`config.mk`:
```
export PLATFORM = ihp-sg13g2
export DESIGN_NAME = cp0_exc
export DESIGN_NICKNAME = d
export VERILOG_FILES = /design/src/rtl/cp0_exc_pkg.sv /design/src/rtl/cp0_regs.sv /design/src/rtl/cp0_exc.sv
export SDC_FILE = /design/constraint.sdc
export NUM_CORES = 1
export LEC_CHECK = 0
export BUFFER_PORTS_ARGS = -buffer_cell sg13g2_buf_2
export CORE_UTILIZATION = 30
export CTS_CLUSTER_DIAMETER = 120
export CTS_CLUSTER_SIZE = 8
export DETAILED_ROUTE_END_ITERATION = 7
export PLACE_DENSITY = 0.59
export SYNTH_ARGS = -nofsm -noshare
export SYNTH_HDL_FRONTEND = slang
export SYNTH_SLANG_ARGS = --single-unit
```
`constraint.sdc`:
```
create_clock -name clk -period 1.4 [get_ports clk]
set_input_delay 0.28 -clock clk [delete_from_list [all_inputs] [get_ports clk]]
set_output_delay 0.28 -clock clk [all_outputs]
set_load 0.02 [all_outputs]
```
`src/rtl/cp0_exc_pkg.sv`:
```
// cp0_exc_pkg: CP0 register numbers, exception codes, sequencer states and Status bit indices
package cp0_exc_pkg;
  localparam logic [4:0] CP0_COUNT  = 5'd9;
  localparam logic [4:0] CP0_STATUS = 5'd12;
  localparam logic [4:0] CP0_CAUSE  = 5'd13;
  localparam logic [4:0] CP0_EPC    = 5'd14;
  localparam logic [4:0] EXC_INT = 5'd0;
  localparam logic [4:0] EXC_SYS = 5'd8;
  localparam logic [4:0] EXC_RI  = 5'd10;
  localparam int ST_MODE  = 0;
  localparam int ST_IE    = 1;
  localparam int ST_PMODE = 2;
  localparam int ST_PIE   = 3;
  typedef enum logic [1:0] {RUN = 2'd0, TRAP = 2'd1, RET = 2'd2} state_t;
endpackage

```
`src/rtl/cp0_regs.sv`:
```
// cp0_regs: Count/Status/Cause/EPC storage, write decode and read mux; irq sampling under CP0_IRQ_EN
module cp0_regs
  import cp0_exc_pkg::*;
#(
  parameter logic RESET_MODE = 1'b1
) (
  input  logic        clk,
  input  logic        reset,
  input  logic        trap,
  input  logic [4:0]  code,
  input  logic        ret,
  input  logic        wr_en,
  input  logic [4:0]  addr,
  input  logic [31:0] wdata,
  input  logic [31:0] pc,
`ifdef CP0_IRQ_EN
  input  logic        irq,
  output logic        ie,
  output logic        ip,
`endif
  output logic [31:0] rdata,
  output logic        mode,
  output logic [31:0] epc
);
  logic [31:0] count;
  logic [3:0]  status;
  logic [4:0]  exccode;
  logic        ip_q;
  always_ff @(posedge clk) begin
    if (reset) begin
      count   <= '0;
      status  <= {3'b000, RESET_MODE};
      exccode <= '0;
      epc     <= '0;
    end else begin
      count <= (wr_en && addr == CP0_COUNT) ? wdata : count + 32'd1;
      if (trap) begin
        epc     <= pc;
        exccode <= code;
        status  <= {status[ST_IE], status[ST_MODE], 1'b0, 1'b1};
      end else if (ret) begin
        status[ST_IE:ST_MODE] <= status[ST_PIE:ST_PMODE];
      end else if (wr_en) begin
        if (addr == CP0_STATUS) status <= wdata[3:0];
        if (addr == CP0_EPC) epc <= wdata;
      end
    end
  end
`ifdef CP0_IRQ_EN
  always_ff @(posedge clk) ip_q <= reset ? 1'b0 : irq;
  assign ie = status[ST_IE];
  assign ip = ip_q;
`else
  assign ip_q = 1'b0;
`endif
  assign mode = status[ST_MODE];
  always_comb
    rdata = addr == CP0_COUNT  ? count :
            addr == CP0_STATUS ? {28'd0, status} :
            addr == CP0_CAUSE  ? {21'd0, ip_q, 3'd0, exccode, 2'd0} :
            addr == CP0_EPC    ? epc : 32'd0;
endmodule

```
`src/rtl/cp0_exc.sv`:
```
// cp0_exc: CP0 exception sequencer (RUN/TRAP/RET); interrupts enabled by CP0_IRQ_EN
module cp0_exc
  import cp0_exc_pkg::*;
#(
  parameter logic [31:0] EXC_VECTOR = 32'h0000_0080,
  parameter logic        RESET_MODE = 1'b1
) (
  input  logic        clk,
  input  logic        reset,
  input  logic        stall,
  input  logic        exc_ri,
  input  logic        exc_sys,
  input  logic        exc_ret,
  input  logic        cowrite,
  input  logic [31:0] pc_ex,
  input  logic [4:0]  co_addr,
  input  logic [31:0] co_wdata,
`ifdef CP0_IRQ_EN
  input  logic        irq,
`endif
  output logic [31:0] co_rdata,
  output logic        cpu_mode,
  output logic        flush,
  output logic        redirect,
  output logic [31:0] redirect_pc
);
  state_t      state, state_n;
  logic        accept, take_int, trap, ret, wr;
  logic [4:0]  code;
  logic [31:0] epc;
`ifdef CP0_IRQ_EN
  logic ie, ip;
  assign take_int = accept && !(exc_ri || exc_sys || exc_ret || cowrite) && ip && ie;
`else
  assign take_int = 1'b0;
`endif
  assign accept = state == RUN && !stall;
  assign trap   = accept && (exc_ri || exc_sys || take_int);
  assign ret    = accept && !exc_ri && !exc_sys && exc_ret;
  assign wr     = accept && !exc_ri && !exc_sys && !exc_ret && cowrite;
  assign code   = exc_ri ? EXC_RI : exc_sys ? EXC_SYS : EXC_INT;
  always_ff @(posedge clk) state <= reset ? RUN : state_n;
  always_comb begin
    state_n     = trap ? TRAP : ret ? RET : RUN;
    flush       = state != RUN;
    redirect    = state != RUN;
    redirect_pc = state == TRAP ? EXC_VECTOR : state == RET ? epc : 32'd0;
  end
  cp0_regs #(.RESET_MODE(RESET_MODE)) u_regs (
    .clk   (clk),
    .reset (reset),
    .trap  (trap),
    .code  (code),
    .ret   (ret),
    .wr_en (wr),
    .addr  (co_addr),
    .wdata (co_wdata),
    .pc    (pc_ex),
`ifdef CP0_IRQ_EN
    .irq   (irq),
    .ie    (ie),
    .ip    (ip),
`endif
    .rdata (co_rdata),
    .mode  (cpu_mode),
    .epc   (epc)
  );
endmodule
```
==> results.json, run 1 <==
{
  "status": "complete, but fails checks",
  "failed_checks": "max-fanout violations",
  "slowest_delay_ns": 0.18,
  "groute.usage.overall": 0.07026,
  "critPathCaptureType": "output pin",
  "clock_sinks": 72,
  "numPortBuffers": 142,
  "finalCritPeriodShare": 0.9738,
  "tns_ns": 0,
  "worst-endpoint-required_ns": 1.12,
  "power_density_nw_per_um2": 503.4,
  "dr_wl_metal3_um": 9467,
  "fp-row-count": 44,
  "drv_fanout": 1,
  "synthSimpleGateAreaFrac": 0.2549,
  "leakage_uw": 1.073,
  "tightestPinTransition_ns": 0.2537,
  "finalCriticalPeriod_ns": 1.363,
  "postSynthRegisterBits": 72,
  "total_power_uw": 5895,
  "detail_route.drc_violations": 0,
  "die_area_um2": 41450,
  "sequentialPowerShare": 0.500,
  "die_width_um": 203.6,
  "synth-compound-area-share": 0.1037,
  "timing.hold.ws_ns": 0.1610,
  "critPathMaxFanout": 8,
  "crit_chain": "buf_16, nand3b_1, nor3_2, buf_4, buf_8, a22oi_1, inv_1, buf_2",
  "final_core_util": 0.4192,
  "sw_frac_of_total": 0.1729,
  "power.share.combinational": 0.084,
  "fin_worst_skew_ns": 0.005232,
  "floorplan.die.height_um": 203.6,
  "areaGrowthSynthToFinish_pct": 37.34,
  "ys.flop_type": "sg13g2_dfrbpq_1",
  "ys_seq_area_frac": 0.4137,
  "hold_violations": 0,
  "first_iter_violations": 124,
  "synth_area_per_cell_um2": 14.96,
  "post_synth_instance_area_um2": 8528,
  "cts_inserted_buffers": 17,
  "pin_count": 143,
  "layout-drive-gt1-share": 0.2656,
  "drt-pass1-iter-count": 4,
  "routabilityCongestion": 0.4996,
  "inserted_tap_cell_count": 0,
  "final_net_count": 917,
  "hold_class": "input pin to flop",
  "totalWireLength_um": 21760,
  "globalRoute.totalOverflow": 0,
  "slew_headroom": 0.8988,
  "clock_tree_from_tritoncts": "done",
  "clk_transition_reported_paths_ns": 0.03,
  "layout.filler_cells": 1795,
  "finalNonFillerCells": 847,
  "synthMuxAreaShare": 0.07448,
  "peakVddDrop_mv": 9.302,
  "slew_violations": 0,
  "count_of_mapped_cells_out_of_synthesis": 570,
  "highest_layer": "Metal4",
  "post_drt_wl_per_cell_um": 25.69,
  "synth_warnings": 1,
  "combinational_family_with_the_most_area_after_synthesis": "simple AND/OR/NAND/NOR gates",
  "route.metal4.wl_um": 220,
  "ant_nets": 0,
  "cts.root.buffer_cell": "sg13g2_buf_8",
  "routed_via_density": 5.283,
  "clock_buffer_depth": 2,
  "worst-endpoint-arrival_ns": 1.08,
  "netlist.area_leader.share": 0.4137,
  "multi_input_comb_area_um2": 4160,
  "critical_path.slowest_cell": "sg13g2_buf_4",
  "setup.worst_path.class": "input pin to output pin",
  "timing.fmax_mhz": 733.5,
  "core_region_area_um2": 27940,
  "yosys.cell_types.count": 33,
  "antenna_found_initial": 0,
  "setup_viol": 0,
  "global_route_wire_length_before_repair_um": 32610,
  "switching_power_uw": 1019,
  "final-seq-area_um2": 3529,
  "max_cap_viol_count": 0,
  "cts_htree_levels": 4,
  "netlist.top_cell.by_area": "sg13g2_dfrbpq_1",
  "grt_start_max_net_pins": 17,
  "critical_path.startpoint_type": "input pin",
  "post_synth_xor_area_fraction": 0.05277,
  "wirelength_metal2_um": 12070,
  "clkLatencyLatePin_ns": 0.30,
  "p_int_uw": 4875,
  "dp_cells": 814,
  "diodes": 0,
  "first_global_vias": 4678,
  "start_util": 0.3052,
  "synth.area.top_cells": "sg13g2_dfrbpq_1 41%, sg13g2_nor2_1 7.9%, sg13g2_mux2_1 7.4%",
  "r2r_slack_ns": 0.12,
  "place.detailed.hpwl_um": 17740,
  "clock_power_share": 0.416,
  "count_of_vias_placed_by_the_detailed_router": 4475,
  "grt_setup_unrepaired": "true"
}
[Yosys cell counts (12+ instances only)]
cell / instances
sg13g2_a21oi_1: 29
sg13g2_a22oi_1: 31
sg13g2_and2_1: 34
sg13g2_buf_1: 22
sg13g2_buf_4: 12
sg13g2_dfrbpq_1: 72
sg13g2_inv_1: 47
sg13g2_mux2_1: 35
sg13g2_nand2_1: 19
sg13g2_nor2_1: 93
sg13g2_nor3_1: 54
sg13g2_o21ai_1: 27
sg13g2_xnor2_1: 27
[layout make-up]
type                       count  share of cell area
clock inverter                 8            0.003718
clock buffer                  17             0.06398
timing repair buffer         230              0.2091
inverter                      47             0.02200
multi-input combinational    401              0.3552
tie                           72             0.04462
sequential                    72              0.3013
[state kept, by name (all words and copies together) (netlist names)]
register,cells
state,2
u_regs.count,32
u_regs.epc,32
u_regs.exccode,2
u_regs.status,4
[power groups by stage]
| stage | logic (µW) | clock network [µW] | registers, µW |
|---|---|---|---|
| floorplan | 288 | 0 | 2950 |
| global placement | 479 | 0 | 2970 |
| detailed placement | 481 | 0 | 2970 |
| CTS | 484 | 2500 | 2950 |
| global route | 543 | 2590 | 2950 |
| finish | 494 | 2460 | 2950 |
[metal layers]
layer,GRT usage,up-vias
Metal1,-,2443
Metal2,0.1764,1990
Metal3,0.1116,42
Metal4,0,0
Metal5,0,-
[stage by stage]
| stage | worst slack [ns] | area (µm²) |
|---|---|---|
| 5_1_grt | -0.03688 | 11710 |
| 4_1_cts | 0.01200 | 11540 |
| 6_report | 0.03674 | 11710 |
| 2_1_floorplan | 0.09460 | 9043 |
| 3_5_place_dp | -0.09371 | 10700 |
| 3_3_place_gp | -0.09282 | 10700 |
[worst paths after layout]
check               startpoint                 to  depth (start not counted)
max reg2reg           state[0]     u_regs.epc[27]                          6
min reg2reg  u_regs.exccode[3]  u_regs.exccode[3]                          2
max                 co_addr[0]       co_rdata[22]                          8
min                     exc_ri  u_regs.exccode[1]                          3
[logic make-up after synthesis]
group                  count (synthesis)
AND/OR/NAND/NOR                      245
buffers and inverters                 96
flip-flops                            72
XOR/XNOR                              31
other                                  1
multiplexers                          35
AO/OA/AOI/OAI                         90
[critical path: cells and delay by family]
kind / cells / cell delay, ns
and+or+nand+nor: 2 / 0.25
AOI/OAI and AO/OA: 1 / 0.08
buffers and inverters: 5 / 0.49
[repair_timing]
action	CTS	global route
pin swaps	0	3
hold buffers	0	0
setup buffers	0	8
endpoints found under the hold margin	0	0
endpoints found under the setup margin	42	80
gates resized for setup	9	12
[layout by cell type, fill, tap and decap left out, types with 4 or more instances in the layout]
| cell | n |
|---|---|
| sg13g2_buf_2 | 156 |
| sg13g2_o21ai_1 | 27 |
| sg13g2_inv_1 | 54 |
| sg13g2_xor2_1 | 4 |
| sg13g2_nand4_1 | 9 |
| sg13g2_buf_1 | 40 |
| sg13g2_buf_16 | 20 |
| sg13g2_mux2_1 | 35 |
| sg13g2_nor4_2 | 6 |
| sg13g2_a22oi_1 | 31 |
| sg13g2_xnor2_1 | 27 |
| sg13g2_a21oi_1 | 29 |
| sg13g2_dfrbpq_1 | 71 |
| sg13g2_nor2_1 | 93 |
| sg13g2_nor3_1 | 53 |
| sg13g2_buf_8 | 15 |
| sg13g2_nand2_1 | 19 |
| sg13g2_buf_4 | 16 |
| sg13g2_nand3_1 | 8 |
| sg13g2_nor3_2 | 5 |
| sg13g2_and2_1 | 34 |
| sg13g2_tiehi | 72 |
Power figures use the tool's default switching activity.
==> run 2: changes to the inputs <==
MAX_ROUTING_LAYER = Metal4   (was not set)
==> run 2 against run 1 <==
The flow still finishes with violations (max-fanout violations). Critical path depth did not move. Worst hold slack improved by 0.0032 ns. Global-route usage rose by 2.7 points. Largest power group unchanged. Critical path type unchanged. Sequential power barely moved.
==> results.json, run 2 (synthesis results as in run 1) <==
{
  "status": "complete, but fails checks",
  "failed_checks": "max-fanout violations",
  "timing.hold.ws_ns": 0.1642,
  "total_power_uw": 5898,
  "clkLatencyLatePin_ns": 0.30,
  "start_util": 0.3052,
  "die_width_um": 203.6,
  "max_cap_viol_count": 0,
  "floorplan.die.height_um": 203.6,
  "areaGrowthSynthToFinish_pct": 38.98,
  "most-common-layout-cells": "148 x sg13g2_buf_2, 93 x sg13g2_nor2_1, 72 x sg13g2_tiehi, 71 x sg13g2_dfrbpq_1, 54 x sg13g2_inv_1",
  "ant_nets": 0,
  "count_of_vias_placed_by_the_detailed_router": 4482,
  "reg.largest.list": "u_regs.count x32, u_regs.epc x32, u_regs.status x4",
  "critical_path.slowest_cell": "sg13g2_nor3_2",
  "fin_area_um2": 11850,
  "peakVddDrop_mv": 9.304,
  "clock_buffer_depth": 2,
  "clk_transition_reported_paths_ns": 0.03,
  "globalRoute.totalOverflow": 0,
  "clock_tree_from_tritoncts": "done",
  "r2r_slack_ns": 0.13,
  "cts.root.buffer_cell": "sg13g2_buf_8",
  "finalCritPeriodShare": 0.9744,
  "place_area_um2": 10700,
  "leakage_uw": 1.069,
  "place.detailed.hpwl_um": 17740,
  "tightestPinTransition_ns": 0.2532,
  "pin_count": 143,
  "finalCriticalPeriod_ns": 1.364,
  "critPathMaxFanout": 8,
  "layout.filler_cells": 1788,
  "slew_headroom": 0.8990,
  "grt_setup_unrepaired": "true",
  "power_density_nw_per_um2": 497.7,
  "timing.fmax_mhz": 733.0,
  "fin_worst_skew_ns": 0.007480,
  "die_area_um2": 41450,
  "numPortBuffers": 142,
  "worst-endpoint-required_ns": 1.12,
  "fp-row-count": 44,
  "first_iter_violations": 142,
  "multi_input_comb_area_um2": 4162,
  "inserted_tap_cell_count": 0,
  "first_global_vias": 4712,
  "routed_via_density": 5.298,
  "crit_chain": "buf_16, nand3b_1, nor3_2, buf_8, buf_16, a22oi_1, inv_1, buf_8",
  "post_drt_wl_per_cell_um": 25.68,
  "hold_class": "input pin to flop",
  "antenna_found_initial": 0,
  "grt_start_max_net_pins": 17,
  "final-seq-area_um2": 3529,
  "hold_violations": 0,
  "cts_inserted_buffers": 17,
  "slowest_delay_ns": 0.16,
  "setup_viol": 0,
  "groute.usage.overall": 0.09716,
  "detail_route.drc_violations": 0,
  "final_net_count": 916,
  "mostFrequentLayoutCell": "sg13g2_buf_2",
  "routabilityCongestion": 0.6183,
  "drt-pass1-iter-count": 4,
  "layout-drive-gt1-share": 0.2648,
  "setup.worst_path.class": "input pin to output pin",
  "cts_htree_levels": 4,
  "critical_path.startpoint_type": "input pin",
  "clock_sinks": 72,
  "worst-endpoint-arrival_ns": 1.08,
  "diodes": 0,
  "slew_violations": 0,
  "core_region_area_um2": 27940,
  "totalWireLength_um": 21730,
  "critPathCaptureType": "output pin",
  "global_route_wire_length_before_repair_um": 32590,
  "drv_fanout": 1
}
[run 2: final timing paths]
path	from	end	cells after the start
worst max-delay path	co_addr[0]	co_rdata[22]	8
worst min-delay path	exc_ri	u_regs.exccode[1]	3
worst max register to register	u_regs.count[2]	u_regs.count[26]	8
worst min register to register	u_regs.exccode[3]	u_regs.exccode[3]	2
[run 2: report_power, final]
part           internal [µW]  switching (µW)  total (µW)
sequential              2900            47.3        2950
clock                   1720             730        2460
combinational            254             242         496
[run 2: area by class of cell]
class	count	share of cell area
Multi-Input combinational cell	401	0.3512
Sequential cell	72	0.2978
Timing Repair Buffer	229	0.2183
Clock buffer	17	0.06323
Tie cell	72	0.04409
Inverter	47	0.02174
Clock inverter	8	0.003674
[run 2: timing repair]
action / 4_1_cts / 5_1_grt
pin swaps: 0 / 10
endpoints found under the setup margin: 42 / 83
gates resized for setup: 9 / 21
hold buffers: 0 / 0
setup buffers: 0 / 7
[run 2: stage by stage]
stage / worst slack, ns / cells / utilization / TNS [ns]
floorplan: 0.09460 / 641 / - / 0
global placement: -0.09282 / 814 / 0.3830 / -2.927
detailed placement: -0.09371 / 814 / 0.3830 / -2.206
CTS: 0.01200 / 839 / 0.4129 / 0
global route: -0.03702 / 846 / 0.4242 / -0.6678
finish: 0.03579 / 846 / 0.4242 / 0
[run 2: worst max-delay path: cells and delay by family]
kind,cells,cell delay (ns)
buffers and inverters,5,0.44
and+or+nand+nor,2,0.29
AOI/OAI and AO/OA,1,0.07
[run 2: per-layer routing]
metal / vias up / wire length, µm / track usage / part of all wire
Metal1: 2446 / - / - / -
Metal2: 2010 / 12100 / 0.1759 / 0.56
Metal3: 26 / 9441 / 0.1113 / 0.43
Metal4: 0 / 186 / 0 / 0.0086
Metal5: - / 0 / - / 0
